==> src/rtl/morse_serializador.sv <==
// Morse serializer: latches a pattern, sends it LSB first, one bit per TICK_DIV cycles, then a low gap.
// Optional looping mode is enabled by defining MORSE_REPEAT_EN (adds the repetir input).
module morse_serializador #(
    parameter int WIDTH     = 22,
    parameter int TICK_DIV  = 4,
    parameter int GAP_UNITS = 3,
    parameter int LW        = $clog2(WIDTH + 1)
) (
    input  logic             clk,
    input  logic             rst_n,
    input  logic [WIDTH-1:0] patron,
    input  logic [LW-1:0]    longitud,
    input  logic             cargar,
`ifdef MORSE_REPEAT_EN
    input  logic             repetir,
`endif
    output logic             listo,
    input  logic             abortar,
    output logic             salida,
    output logic             ocupado,
    output logic             fin
);

    localparam int DW = (TICK_DIV > 1) ? $clog2(TICK_DIV) : 1;
    localparam int UW = (GAP_UNITS > 1) ? $clog2(GAP_UNITS) : 1;
    localparam logic [DW-1:0]    DIV_LAST  = DW'(TICK_DIV - 1);
    localparam logic [UW-1:0]    UNIT_LAST = UW'(GAP_UNITS - 1);
    localparam logic [LW-1:0]    LEN_MAX   = LW'(WIDTH);
    localparam logic [WIDTH-1:0] ONE_HOT0  = WIDTH'(1);

    typedef enum logic [1:0] {
        IDLE = 2'd0,
        SEND = 2'd1,
        GAP  = 2'd2
    } state_t;

    state_t           state_q, state_d;
    logic [WIDTH-1:0] pat_q, pat_d, sel_d;
    logic [LW-1:0]    len_q, len_d, len_in;
    logic [LW-1:0]    idx_q, idx_d;
    logic [DW-1:0]    div_q, div_d;
    logic [UW-1:0]    unit_q, unit_d;
    logic             salida_d, listo_d, ocupado_d, fin_d;
`ifdef MORSE_REPEAT_EN
    logic             rep_q, rep_d;
`endif

    // Handshake: a load transfers on a rising edge where cargar=1 and listo=1;
    // cargar while listo=0 is dropped, never queued.
    assign len_in = (longitud > LEN_MAX) ? LEN_MAX : longitud;

    always_comb begin
        state_d = state_q;
        pat_d   = pat_q;
        len_d   = len_q;
        idx_d   = idx_q;
        div_d   = div_q;
        unit_d  = unit_q;
        fin_d   = 1'b0;
`ifdef MORSE_REPEAT_EN
        rep_d   = rep_q;
`endif
        case (state_q)
            IDLE: begin
                if (cargar) begin
                    pat_d   = patron;
                    len_d   = len_in;
                    idx_d   = '0;
                    div_d   = '0;
                    unit_d  = '0;
`ifdef MORSE_REPEAT_EN
                    rep_d   = repetir;
`endif
                    state_d = (len_in == '0) ? GAP : SEND;
                end
            end
            SEND: begin
                if (div_q == DIV_LAST) begin
                    div_d = '0;
                    if (idx_q == len_q - LW'(1)) begin
                        idx_d   = '0;
                        unit_d  = '0;
                        state_d = GAP;
                    end else begin
                        idx_d = idx_q + LW'(1);
                    end
                end else begin
                    div_d = div_q + DW'(1);
                end
            end
            GAP: begin
                if (div_q == DIV_LAST) begin
                    div_d = '0;
                    if (unit_q == UNIT_LAST) begin
                        unit_d  = '0;
                        idx_d   = '0;
                        fin_d   = 1'b1;
                        state_d = IDLE;
`ifdef MORSE_REPEAT_EN
                        // Looping restarts the pattern from bit 0 without releasing listo.
                        if (rep_q) state_d = (len_q == '0) ? GAP : SEND;
`endif
                    end else begin
                        unit_d = unit_q + UW'(1);
                    end
                end else begin
                    div_d = div_q + DW'(1);
                end
            end
            default: state_d = IDLE;
        endcase

        if (abortar && (state_q != IDLE)) begin
            state_d = IDLE;
            idx_d   = '0;
            div_d   = '0;
            unit_d  = '0;
            fin_d   = 1'b0;
        end

        // Outputs are registered, so they are derived from the next state and index.
        sel_d     = ONE_HOT0 << idx_d;
        salida_d  = (state_d == SEND) && (|(pat_d & sel_d));
        listo_d   = (state_d == IDLE);
        ocupado_d = (state_d != IDLE);
    end

    always_ff @(posedge clk or negedge rst_n) begin
        if (!rst_n) begin
            state_q <= IDLE;
            pat_q   <= '0;
            len_q   <= '0;
            idx_q   <= '0;
            div_q   <= '0;
            unit_q  <= '0;
            salida  <= 1'b0;
            listo   <= 1'b1;
            ocupado <= 1'b0;
            fin     <= 1'b0;
`ifdef MORSE_REPEAT_EN
            rep_q   <= 1'b0;
`endif
        end else begin
            state_q <= state_d;
            pat_q   <= pat_d;
            len_q   <= len_d;
            idx_q   <= idx_d;
            div_q   <= div_d;
            unit_q  <= unit_d;
            salida  <= salida_d;
            listo   <= listo_d;
            ocupado <= ocupado_d;
            fin     <= fin_d;
`ifdef MORSE_REPEAT_EN
            rep_q   <= rep_d;
`endif
        end
    end

endmodule

==> config.mk <==
export PLATFORM = ihp-sg13g2
export DESIGN_NAME = morse_serializador
export DESIGN_NICKNAME = d
export VERILOG_FILES = /design/src/rtl/morse_serializador.sv
export SDC_FILE = /design/constraint.sdc
export NUM_CORES = 1
export LEC_CHECK = 0
export ABC_AREA = 0
export BUFFER_PORTS_ARGS = -buffer_cell sg13g2_buf_2
export CELL_PAD_IN_SITES_DETAIL_PLACEMENT = 0
export CELL_PAD_IN_SITES_GLOBAL_PLACEMENT = 1
export CORE_UTILIZATION = 35
export CTS_CLUSTER_DIAMETER = 80
export DETAILED_ROUTE_END_ITERATION = 10
export PLACE_DENSITY_LB_ADDON = 0.25
export SYNTH_ARGS = -nofsm -noshare
export SYNTH_HDL_FRONTEND = slang
export SYNTH_SLANG_ARGS = --single-unit
==> constraint.sdc <==
create_clock -name clk -period 1.62 [get_ports clk]
set_input_delay 0.162 -clock clk [delete_from_list [all_inputs] [get_ports clk]]
set_output_delay 0.162 -clock clk [all_outputs]
set_load 0.01 [all_outputs]
== Word level (Yosys, flattened, before mapping) ==
Index checks and enable logic that the tools add are counted.

* Shift-type cells: 1
* Muxes and demuxes: 32
* Bitwise logic cells: 1
* Reduce and logical (&&, ||, !) cells: 14
* Eq/ne operators: 10
* Order comparisons: 1
* Add/subtract/negate cells: 4

{| class="wikitable"
|+ Operators with widths
! operator !! count
|-
| 22-bit two-way mux || 2
|-
| 5-bit two-way mux || 7
|-
| 2-bit two-way mux || 15
|-
| 22-bit bitwise AND || 1
|-
| 22-bit OR reduction || 1
|-
| 1-bit by 5-bit << shifter with 22-bit output, first input constant || 1
|-
| 5-bit one-hot mux with 3 select lines || 1
|-
| 3-bit != test, second input constant || 4
|-
| 2-bit one-hot mux with 3 select lines || 2
|-
| 2-bit == test, second input constant || 3
|-
| 5-bit by 1-bit adder with 5-bit output, second input constant || 1
|-
| 5-bit == test || 1
|-
| 5-bit > comparator, second input constant || 1
|-
| 5-bit zero test || 1
|-
| 5-bit AND reduction || 1
|-
| 5-bit by 1-bit subtractor with 5-bit output, second input constant || 1
|-
| 2-bit by 1-bit adder with 2-bit output, second input constant || 2
|-
| 2-bit by 1-bit == test with 1-bit output, second input constant || 2
|-
| 2-bit zero test || 2
|-
| 1-bit two-way mux || 4
|-
| 2-bit one-hot mux with 2 select lines || 1
|-
| 2-bit AND reduction || 2
|-
| 2-bit nonzero test || 2
|-
| 4-bit nonzero test || 1
|-
| 3 further kinds || 4
|}

* Output and inout port bits: 4
* Register bits: 42
* Logic and storage cells: 73

== Depth between registers and ports, before layout ==
Gate-level depths: netlist of the first run.

* Depth in word-level cells: 10
* Gate-level depth with buffers: 11
* Gate-level depth less buffers: 9

== Worst setup path before layout of the first run ==
Ideal clock, no wire load.

* Path kind: register to register
* Start point: reg idx_q[2]
* End point: reg salida
* Stages on the path, launching flop included: 12
* Data required time: 1.485 ns
* Arrival: 1.554 ns
* Path buffers: 2
* Clock period less this slack: 1.688 ns
* Setup slack: -0.068 ns
* Cells stage by stage: dfrbpq_1 -> buf_8 -> xor2_1 -> a21oi_2 -> a221oi_1 -> a21oi_2 -> a22oi_1 -> buf_4 -> mux2_1 -> a221oi_1 -> a21o_1 -> a221oi_1

* Word-level cells in the longest chain between the ends: 9
* Elaborated cells on any way between the ends: 18

{| class="wikitable"
|+ RTL lines
! what !! line !! RTL
|-
| from (decl) || 40 || <nowiki>logic [LW-1:0] idx_q, idx_d;</nowiki>
|-
| from (signal assigned) || 147 || <nowiki>idx_q <= idx_d;</nowiki>
|-
| 5-bit by 1-bit adder with 5-bit output or 5-bit == test (tied branches) || 85, 80 ||
|-
| 5-bit two-way mux || 80 || <nowiki>if (idx_q == len_q - LW'(1)) begin</nowiki>
|-
| 5-bit two-way mux || 78 || <nowiki>if (div_q == DIV_LAST) begin</nowiki>
|-
| 5-bit one-hot mux with 3 select lines || 63 || <nowiki>case (state_q)</nowiki>
|-
| 5-bit two-way mux || 113 || <nowiki>if (abortar && (state_q != IDLE)) begin</nowiki>
|-
| 1-bit by 5-bit << shifter with 22-bit output || 122 || <nowiki>sel_d = ONE_HOT0 << idx_d;</nowiki>
|-
| 22-bit bitwise AND || 123 || <nowiki>salida_d = (state_d == SEND) && (|(pat_d & sel_d));</nowiki>
|-
| 22-bit OR reduction || 123 ||
|-
| 1-bit logical AND (*) || 123 ||
|-
| net salida_d || 43 || <nowiki>logic salida_d, listo_d, ocupado_d, fin_d;</nowiki>
|-
| to (signal assigned) || 150 || <nowiki>salida <= salida_d;</nowiki>
|-
| to (decl) || 19 || <nowiki>output logic salida,</nowiki>
|}

The timed path passes the listed nets; every way through them passes the cells marked *.
A chain may end at the register's enable or synchronous reset.

== Worst setup path in the final report of the first run ==
* Start point: reg len_q[1]
* End point: reg salida

* Word-level cells in the longest chain between the ends: 10
* Elaborated cells on any way between the ends: 15

{| class="wikitable"
|+ RTL lines
! what !! line !! RTL
|-
| from (decl) || 39 || <nowiki>logic [LW-1:0] len_q, len_d, len_in;</nowiki>
|-
| from (signal assigned) || 146 || <nowiki>len_q <= len_d;</nowiki>
|-
| 5-bit by 1-bit subtractor with 5-bit output (*) || 80 ||
|-
| 5-bit == test (*) || 80 ||
|-
| 5-bit two-way mux || 80 ||
|-
| 5-bit two-way mux || 78 ||
|-
| 5-bit one-hot mux with 3 select lines || 63 ||
|-
| 5-bit two-way mux || 113 ||
|-
| 1-bit by 5-bit << shifter with 22-bit output || 122 ||
|-
| 22-bit bitwise AND || 123 ||
|-
| 22-bit OR reduction || 123 ||
|-
| 1-bit logical AND (*) || 123 ||
|-
| net salida_d || 43 ||
|}

Marked as above.

==> results of run 1 <==
[power by group through the flow]
stage / clock, uW / sequential [uW] / combinational, uW
after CTS: 480 / 2040 / 1160
after floorplan: 0 / 2050 / 735
after detailed placement: 0 / 2050 / 1120
final: 467 / 2050 / 1180
after global placement: 0 / 2040 / 1130
after global routing: 520 / 2070 / 1320
[cells in the final DEF (no fill, tap or decap), types with 11 or more instances in the layout]
cell type	n
and2_1	12
a21oi_1	12
buf_1	67
mux2_1	20
a22oi_1	11
dfrbpq_1	35
nand2_1	11
o21ai_1	12
buf_2	43
inv_1	22
[per-stage QoR]
stage / setup WS (ps) / total power (uW) / hold slack [ps] / cell area [um2] / TNS [ps]
floorplan: -39.7 / 2780 / 259 / 4250 / -39.7
global placement: -124 / 3170 / 312 / 5020 / -124
detailed placement: -154 / 3170 / 317 / 5020 / -154
CTS: -46.8 / 3680 / 103 / 5260 / -46.8
global route: -186 / 3910 / 105 / 5320 / -186
finish: -56.9 / 3700 / 114 / 5320 / -56.9
[cells in the mapped netlist, drive strengths merged (9+ instances only)]
cell type   n
a21o        9
o21ai      12
dfrbpq     42
buf         9
mux2       26
a21oi      15
and2       12
inv        18
nor2b       9
nor2       11
a22oi      11
nand2      12
[sequential cells by signal, indices dropped and copies added, names as in the netlist]
signal	flops
len_q	5
div_q	2
pat_q	22
listo	1
unit_q	2
ocupado	1
state_q	2
idx_q	5
fin	1
salida	1
[kinds of logic after synthesis]
logic type | after synthesis
AOI/OAI and AO/OA | 53
xor gates and xnor gates | 4
buffers and inverters | 27
DFF | 42
muxes | 28
and+or+nand+nor | 82
[repair_timing]
item / CTS / global route
endpoints found under the setup margin: 1 / 1
cloned: 0 / 0
endpoints found under the hold margin: 0 / 0
resized for setup: 11 / 8
pin swaps: 13 / 18
setup buffers: 7 / 6
[area by class of cell]
type,count,area (um2)
clock inverters,6,32.7
clock buffers,9,131
multi-input cells,167,1990
fillers,713,6310
flip-flops and latches,42,2070
repair buffers,114,992
inverters,18,105
[worst max-delay path: stages, from the launching register on]
cell      delay (ps)
dfrbpq_2         210
nor3_2           130
xnor2_1           80
o21ai_1          160
buf_1            120
a21oi_2           70
buf_1             80
buf_1             80
a221oi_1         280
a21oi_2           80
a21o_1           130
a221oi_1         110
[per-layer routing]
layer,global-route usage,routed length (um),vias to the layer above
Metal5,0,0,-
Metal4,0,145,0
Metal3,0.0946,3880,31
Metal2,0.136,4250,864
Metal1,-,-,1119
[how the worst min path moves through the flow]
stage	end	slack [ps]	from	cells after the start
after detailed placement	pat_q[15]	320	pat_q[15]	1
final	len_q[3]	110	longitud[3]	3
after CTS	len_q[0]	100	longitud[0]	3
after floorplan	div_q[0]	260	rst_n	0
after global routing	len_q[3]	110	longitud[3]	3
after global placement	pat_q[11]	310	pat_q[11]	1
==> impl_results.md, run 1 <==
* Die height at 145 um
* Well Taps at 0
* Reg-to-Reg End: salida
* Antenna diode count at 0
* DRC Markers at 0
* Switch share at 0.246
* First-pass detailed-route iteration total at 4
* Kind of critical path: register to register
* Clock net sink count at 42
* Die area at 0.0211 mm2
* Dominant cells by area after synthesis: dfrbpq_1 48%, mux2_1 8.5%, mux2_2 2.8%
* Syn Inst Count at 236
* H-tree levels at 3
* Via/cell ratio at 5.66
* Number of global-route vias before repair at 2208
* Initial core utilization at 0.366
* Crit path launch: len_q[1]
* Hpwl dp at 6600 um
* Fraction of the cycle the final worst path needs at 1.04
* Syn Std Cell Area at 0.00425 mm2
* Pwr/cell area at 695 mW/mm2
* Via count at 2014
* Num ports at 35
* DR WL/cell at 23.2 um
* Inst Count DP at 329
* Synth area leader: dfrbpq_1
* Setup Skew at 7.10 ps
* Worst-Margin Slew at 311 ps
* Failing checks: setup timing
* Hold Crit Class: primary input to register
* CTS tree: done
* Reg2Reg Depth at 11
* Post-Syn Nets at 267
* Slew HR at 0.876
* Reg2reg setup slack at -60 ps
* Layout cell share with drive strength beyond 1 at 0.239
* Grt ovf at 0
* Worst Setup Slack, final at -56.9 ps
* Final min period at 1680 ps
* Port bufs at 34
* Max Slew Vio Count at 0
* Bufs on Longest Clock Path at 2
* Avg Synthesized Cell Area at 18.0 um2
* Combinational family with the most area after synthesis: simple AND/OR/NAND/NOR gates
* RSZ-0062 raised after global routing: yes
* GPL Wtd Cong at 0.472
* Ys flop type: dfrbpq_1
* Clk network pwr share at 0.126
* Iteration-0 DRC Markers at 70
* Combinational Power Share at 0.320
* Yosys warnings at 1
* Core area at 0.0116 mm2
* Pin count of the biggest net entering global routing at 9
* Clk Latency, worst-skew pair at 230 ps
* Initial antenna violation count at 0
* Endpoints failing setup at 1
* P_int at 2790 uW
* Simple-Gate Fraction of Synth Area at 0.180
* # rows at 28
* Reg clk slew, reported paths at 50 ps
* XOR/XNOR Fraction of Synth Area at 0.0137
* Compound-Gate Fraction of Synth Area at 0.136
* Setup crit end kind: register
* Routed Wire Length at 8270 um
* Crit start category: register
* CP max FO at 5
* Sequential element share of the synthesized area at 0.484
* Peak VDD IR at 6680 uV
* Max-fanout violation count at 0
* Synthesized flop and latch total at 42
* Die X at 145 um
* Run status: complete, but fails checks
* Synthesis-to-layout area growth at 25.2%
* Max-cap viol count at 0
* Final net count at 383
* Standby leakage power at 0.420 uW
* Part of the power in registers at 0.554
* # hold bufs at CTS at 0
* Yosys cell types at 34
* First-pass GRT wire length at 13500 um
* Share of Yosys cell area claimed by the top area cell type at 0.484
* Switching pwr at 910 uW
* Crit path capture: salida
* Final ANT Viol Nets at 0
* Worst r2r src: len_q[1]
* CP arrival at 1770 ps
* Hold Vio Cnt, Final at 0
* Cell Count, Final, Fillers Out at 356
* Req. time, crit path at 1720 ps
* Num CTS Buffers at 9
* Mux cell area share after synthesis at 0.131
* GRT Util Overall at 0.0565
* Clk root buf: buf_4
* Final core utilization at 0.458
* Fmax at 0.596 GHz
No activity file was read; power rests on OpenSTA's default activity.
==> inputs of run 2 (changes only) <==
--- a/config.mk
+++ b/config.mk
@@ -6,7 +6,7 @@
 export NUM_CORES = 1
 export LEC_CHECK = 0
 export ABC_AREA = 0
-export BUFFER_PORTS_ARGS = -buffer_cell sg13g2_buf_2
+export BUFFER_PORTS_ARGS = -buffer_cell sg13g2_buf_1
 export CELL_PAD_IN_SITES_DETAIL_PLACEMENT = 0
 export CELL_PAD_IN_SITES_GLOBAL_PLACEMENT = 1
 export CORE_UTILIZATION = 35
==> run 2 against run 1 <==
Effect of this change: the flow still finishes with violations (setup timing); maximum frequency fell by 1.4%; worst setup slack got worse by 24 ps; global-route usage barely moved; combinational power barely moved; critical endpoint unchanged; highest routed layer unchanged.
==> impl_results.md, run 2 (synthesis results as in run 1) <==
* Run status: complete, but fails checks
* Failing checks: setup timing
* Kind of critical path: register to register
* Synthesis-to-layout area growth at 22.9%
* Commonest non-fill, non-tap cells in the layout: 99 x buf_1, 35 x dfrbpq_1, 22 x inv_1
* First-pass GRT wire length at 13200 um
* Initial core utilization at 0.366
* CP arrival at 1790 ps
* Hold Crit Class: primary input to register
* GRT Util Overall at 0.0562
* Slew HR at 0.904
* Layout cell share with drive strength beyond 1 at 0.135
* Standby leakage power at 0.419 uW
* Die area at 0.0211 mm2
* Delay of the slowest cell on the worst path at 250 ps
* Worst-Margin Slew at 240 ps
* Wire length on Metal4 at 86 um
* Number of global-route vias before repair at 2137
* # rows at 28
* Pin count of the biggest net entering global routing at 9
* Reg clk slew, reported paths at 40 ps
* Overall Power at 3680 uW
* Clock net sink count at 42
* Fmax at 0.588 GHz
* Hold Vio Cnt, Final at 0
* Peak VDD IR at 10400 uV
* Final min period at 1700 ps
* Fraction of the cycle the final worst path needs at 1.05
* CP max FO at 6
* Fill cells at 739
* Die height at 145 um
* Slowest stage cell, crit path: a221oi_1
* Hpwl dp at 6420 um
* Req. time, crit path at 1710 ps
* Pwr/cell area at 704 mW/mm2
* Wire length on Metal3 at 3730 um
* Worst slack, placed at -175 ps
* Antenna diode count at 0
* Grt ovf at 0
* Iteration-0 DRC Markers at 98
* First-pass detailed-route iteration total at 4
* Initial antenna violation count at 0
* Top flop regs: pat_q: 22 flops, idx_q: 5 flops, len_q: 5 flops
* Endpoints failing setup at 1
* Num CTS Buffers at 9
* H-tree levels at 3
* Max-cap viol count at 0
* Clk Latency, worst-skew pair at 240 ps
* Final Hold Slack at 111 ps
* Setup crit end kind: register
* Clk root buf: buf_4
* DR WL/cell at 23.6 um
* CTS tree: done
* CP cell instances: nor2b_2 > a22oi_1 > a221oi_1 > buf_2 > buf_1 > a21o_1 > nor4_1 > a221oi_1 > a21oi_1 > a21o_1 > a221oi_1
* Crit start category: register
* Via count at 2028
* Final net count at 376
* Num ports at 35
* CP bufs+invs at 2
* GPL Wtd Cong at 0.474
* RSZ-0062 raised after global routing: yes
* Routed Wire Length at 8250 um
* Well Taps at 0
* DRC Markers at 0
* Bufs on Longest Clock Path at 2
* Commonest non-fill, non-tap cell in the layout: buf_1
* Via/cell ratio at 5.81
* Max Slew Vio Count at 0
* Worst Setup Slack, final at -80.7 ps
* Max-fanout violation count at 0
* Most flop-heavy register: pat_q
* Die X at 145 um
* Cell family with most CP delay: compound AO/OA/AOI/OAI gates
* CP dominant cell by count: a221oi_1
* Metal2 Wirelength at 4430 um
* Max reg flops at 22
* Core area at 0.0116 mm2
* Port bufs at 34
* Setup Skew at 8.86 ps
* Final ANT Viol Nets at 0
-- run 2: changes by cell type in the layout (fill, tap and decap cells not counted), sizes merged --
cell | previous run | this run
buf | 123 | 116
-- run 2: path summary, 6_finish.rpt --
check / slack (ps) / startpoint / to / cells after the start
hold / removal: 110 / longitud[0] / len_q[0] / 3
max in group asynchronous: 960 / rst_n / pat_q[20] / 3
min in group asynchronous: 320 / rst_n / len_q[4] / 2
setup reg to reg: -80 / idx_q[1] / salida / 11
hold reg to reg: 330 / pat_q[13] / pat_q[13] / 1
setup / recovery: -80 / idx_q[1] / salida / 11
-- run 2: worst register-to-register path: cells and delay by family, from the launching register on --
| kind | cells | stage delay, ps |
|---|---|---|
| flops | 1 | 220 |
| simple gates | 2 | 170 |
| compound gates | 7 | 950 |
| buf+inv | 2 | 220 |
-- run 2: through the flow --
step / instance area, um2 / setup TNS [ps] / cells / util
floorplan: 4250 / -39.7 / 236 / -
global placement: 4920 / -79.0 / 322 / 0.423
detailed placement: 4920 / -175 / 322 / 0.423
CTS: 5180 / -65.2 / 346 / 0.445
global route: 5230 / -209 / 349 / 0.449
finish: 5230 / -80.7 / 349 / 0.449
-- run 2: power breakdown --
part,internal [uW],switching [uW],total (uW)
Sequential,1950,103,2050
Clock,215,251,466
Combinational,611,548,1160
-- run 2: layout make-up --
type / count / area, um2 / area share
flip-flops and latches: 42 / 2070 / 0.396
multi-input cells: 167 / 2000 / 0.383
repair buffers: 107 / 893 / 0.171
clock buffers: 9 / 131 / 0.0250
inverters: 18 / 102 / 0.0194
clock inverters: 6 / 32.7 / 0.00625
-- run 2: layer usage --
layer | share of wire | global-route usage | vias up
Metal3 | 0.45 | 0.0892 | 21
Metal4 | 0.010 | 0 | 0
Metal1 | - | - | 1106
Metal5 | 0 | 0 | -
Metal2 | 0.54 | 0.142 | 901
-- run 2: what timing repair did --
| action | in CTS | in global routing |
|---|---|---|
| pin swaps | 8 | 12 |
| gates resized for setup | 12 | 7 |
| hold buffers | 0 | 0 |
| endpoints found under the setup margin | 1 | 1 |
| setup buffers | 9 | 5 |
==> inputs of run 3 (changes only) <==
--- a/config.mk
+++ b/config.mk
@@ -5,7 +5,7 @@
 export SDC_FILE = /design/constraint.sdc
 export NUM_CORES = 1
 export LEC_CHECK = 0
-export ABC_AREA = 0
+export ABC_AREA = 1
 export BUFFER_PORTS_ARGS = -buffer_cell sg13g2_buf_1
 export CELL_PAD_IN_SITES_DETAIL_PLACEMENT = 0
 export CELL_PAD_IN_SITES_GLOBAL_PLACEMENT = 1
==> run 3 against run 2 <==
Effect of this change: the flow now finishes without violations; critical path depth increased by 8; global-route usage decreased by 0.43 points; hold slack improved by 16 ps; critical path type unchanged; largest cell class unchanged.
==> impl_results.md, run 3 <==
* Run status: completed
* First-pass detailed-route iteration total at 4
* DR WL/cell at 21.1 um
* Req. time, crit path at 1730 ps
* Synthesized flop and latch total at 42
* Post-Syn Nets at 297
* Endpoints failing setup at 0
* Port bufs at 34
* Syn Inst Count at 266
* Reg2Reg Depth at 19
* Core area at 0.0115 mm2
* Die X at 144 um
* Iteration-0 DRC Markers at 115
* Placed cell areas at 0.00464 mm2
* Fraction of the cycle the final worst path needs at 0.993
* Initial core utilization at 0.362
* Reg-to-Reg End: salida
* RSZ-0062 raised after global routing: yes
* CP dominant cell by count: nor2_2
* Num ports at 35
* Number of global-route vias before repair at 2076
* Final min period at 1610 ps
* Die area at 0.0207 mm2
* Crit start category: register
* Worst hold path endpoint: len_q[3]
* Wire length on Metal4 at 75 um
* Avg Synthesized Cell Area at 15.6 um2
* Reg2reg setup slack at 10 ps
* GRT Util Overall at 0.0519
* Share of Yosys cell area claimed by the top area cell type at 0.495
* Synthesis-to-layout area growth at 17.2%
* H-tree levels at 3
* Delay of the slowest cell on the worst path at 210 ps
* Reg clk slew, reported paths at 40 ps
* CP bufs+invs at 2
* Setup Skew at 2.19 ps
* Max reg flops at 22
* CP max FO at 5
* Bufs on Longest Clock Path at 2
* Finished Cell Area at 0.00488 mm2
* Most flop-heavy register: pat_q
* # rows at 28
* Kind of critical path: register to register
* Yosys warnings at 1
* Worst-Margin Slew at 238 ps
* Most frequent cells after synthesis: 42 x dfrbpq_1, 42 x nand2_1, 29 x nor2_1
* Max Slew Vio Count at 0
* Num CTS Buffers at 9
* Clock net sink count at 42
* Hold Vio Cnt, Final at 0
* Cell family with most CP delay: simple AND/OR/NAND/NOR gates
* Wire length on Metal3 at 3180 um
* Grt ovf at 0
* Min-delay src: longitud[3]
* Peak VDD IR at 5970 uV
* Antenna diode count at 0
* Yosys cell types at 25
* Slowest stage cell, crit path: dfrbpq_2
* Worst hold stages at 3
* Setup TNS at 0 ps
* Metal2 Wirelength at 4090 um
* Initial antenna violation count at 0
* Via/cell ratio at 5.38
* DRC Markers at 0
* Final ANT Viol Nets at 0
* Well Taps at 0
* Max-cap viol count at 0
* Synth area leader: dfrbpq_1
* Syn Std Cell Area at 0.00416 mm2
* Ys flop type: dfrbpq_1
* CP cell instances: nor2_2 > nand2_2 > nor2_2 > nor2b_1 > nor2_2 > nor2_2 > nand3_1 > buf_4 > nand3_1 > nand2_2 > nand2_2 > nor2_2 > buf_2 > nand3_1 > nand2_1 > nor2_1 > nand2_1 > a21oi_1 > nor2_1
* Layout cell share with drive strength beyond 1 at 0.151
* Slew HR at 0.905
* CTS tree: done
* Fmax at 0.622 GHz
* First-pass GRT wire length at 12300 um
* Hold Crit Class: primary input to register
* Pwr/cell area at 732 mW/mm2
* Setup crit end kind: register
* Commonest non-fill, non-tap cell in the layout: buf_1
* GPL Wtd Cong at 0.482
* CP arrival at 1720 ps
* Standby leakage power at 0.426 uW
* Top flop regs: pat_q: 22 flops, idx_q: 5 flops, len_q: 5 flops
* Die height at 144 um
* Sequential element share of the synthesized area at 0.495
* Final net count at 377
* Worst r2r src: len_q[1]
* Hpwl dp at 5850 um
* Via count at 1883
* Clk Latency, worst-skew pair at 230 ps
* Routed Wire Length at 7370 um
* Commonest non-fill, non-tap cells in the layout: 65 x buf_1, 40 x nand2_1, 38 x dfrbpq_1
* Clk root buf: buf_4
* Pin count of the biggest net entering global routing at 9
* Dominant cells by area after synthesis: dfrbpq_1 49%, mux2_1 9.2%, nand2_1 7.3%
* Final Hold Slack at 127 ps
* Max-fanout violation count at 0
run 3: cell types whose count changed after synthesis, moves of 7 or more:
cell,before,now
nor2_2,1,8
a21o_1,9,0
nand3_1,4,26
a22oi_1,11,0
nand2_1,12,42
nor2_1,10,29
inv_1,18,28
nand2_2,0,8
and2_1,12,0
run 3: cell families (layout without fill, tap and decap cells):
kind of cell / after synthesis / after routing / synth area share
AO/OA/AOI/OAI: 19 / 19 / 0.0414
XOR/XNOR: 8 / 8 / 0.0279
buffers and inverters: 34 / 118 / 0.0510
flip-flops: 42 / 42 / 0.495
multiplexers: 21 / 21 / 0.0916
AND/OR/NAND/NOR: 142 / 142 / 0.294
run 3: metrics by stage:
stage                     total power [uW]  setup WS (ps)  utilization  instances
after global placement                3110          -13.3        0.404        331
after floorplan                       2800            158            -        266
after global routing                  3820           -163        0.425        350
after detailed placement              3110          -48.8        0.404        331
after CTS                             3590          0.483        0.420        348
final                                 3570           11.8        0.425        350
run 3: repair_timing:
item	CTS	global route
endpoints found under the setup margin	1	1
setup buffers	2	2
resized for setup	4	9
hold buffers	0	0
pin swaps	4	3
run 3: how the worst max path moves through the flow:
stage	from	to	slack (ps)	depth (start not counted)
finish	len_q[1]	salida	10	19
global route	len_q[1]	salida	-160	20
CTS	len_q[1]	salida	0.5	19
detailed placement	len_q[1]	salida	-50	20
global placement	len_q[1]	salida	-10	19
floorplan	len_q[1]	salida	160	18
run 3: tightest hold or removal path: cells and delay by family:
kind | cells | cell delay (ps)
buffers and inverters | 1 | 70
AND/OR/NAND/NOR | 1 | 50
AO/OA/AOI/OAI | 1 | 40
run 3: layout make-up:
cell class	count	area, um2
multi-input cells	190	1930
repair buffers	73	555
fillers	753	6600
clock inverters	6	32.7
clock buffers	9	131
inverters	30	167
flip-flops and latches	42	2060
run 3: report_power, final:
part | switching [uW] | internal (uW)
clock network | 236 | 215
logic | 548 | 505
registers | 106 | 1960
total | 890 | 2680
run 3: per-layer routing:
metal	global-route usage	vias up	part of all wire
Metal4	0	2	0.010
Metal5	0	-	0.0030
Metal1	-	1060	-
Metal3	0.0846	11	0.43
Metal2	0.128	810	0.55
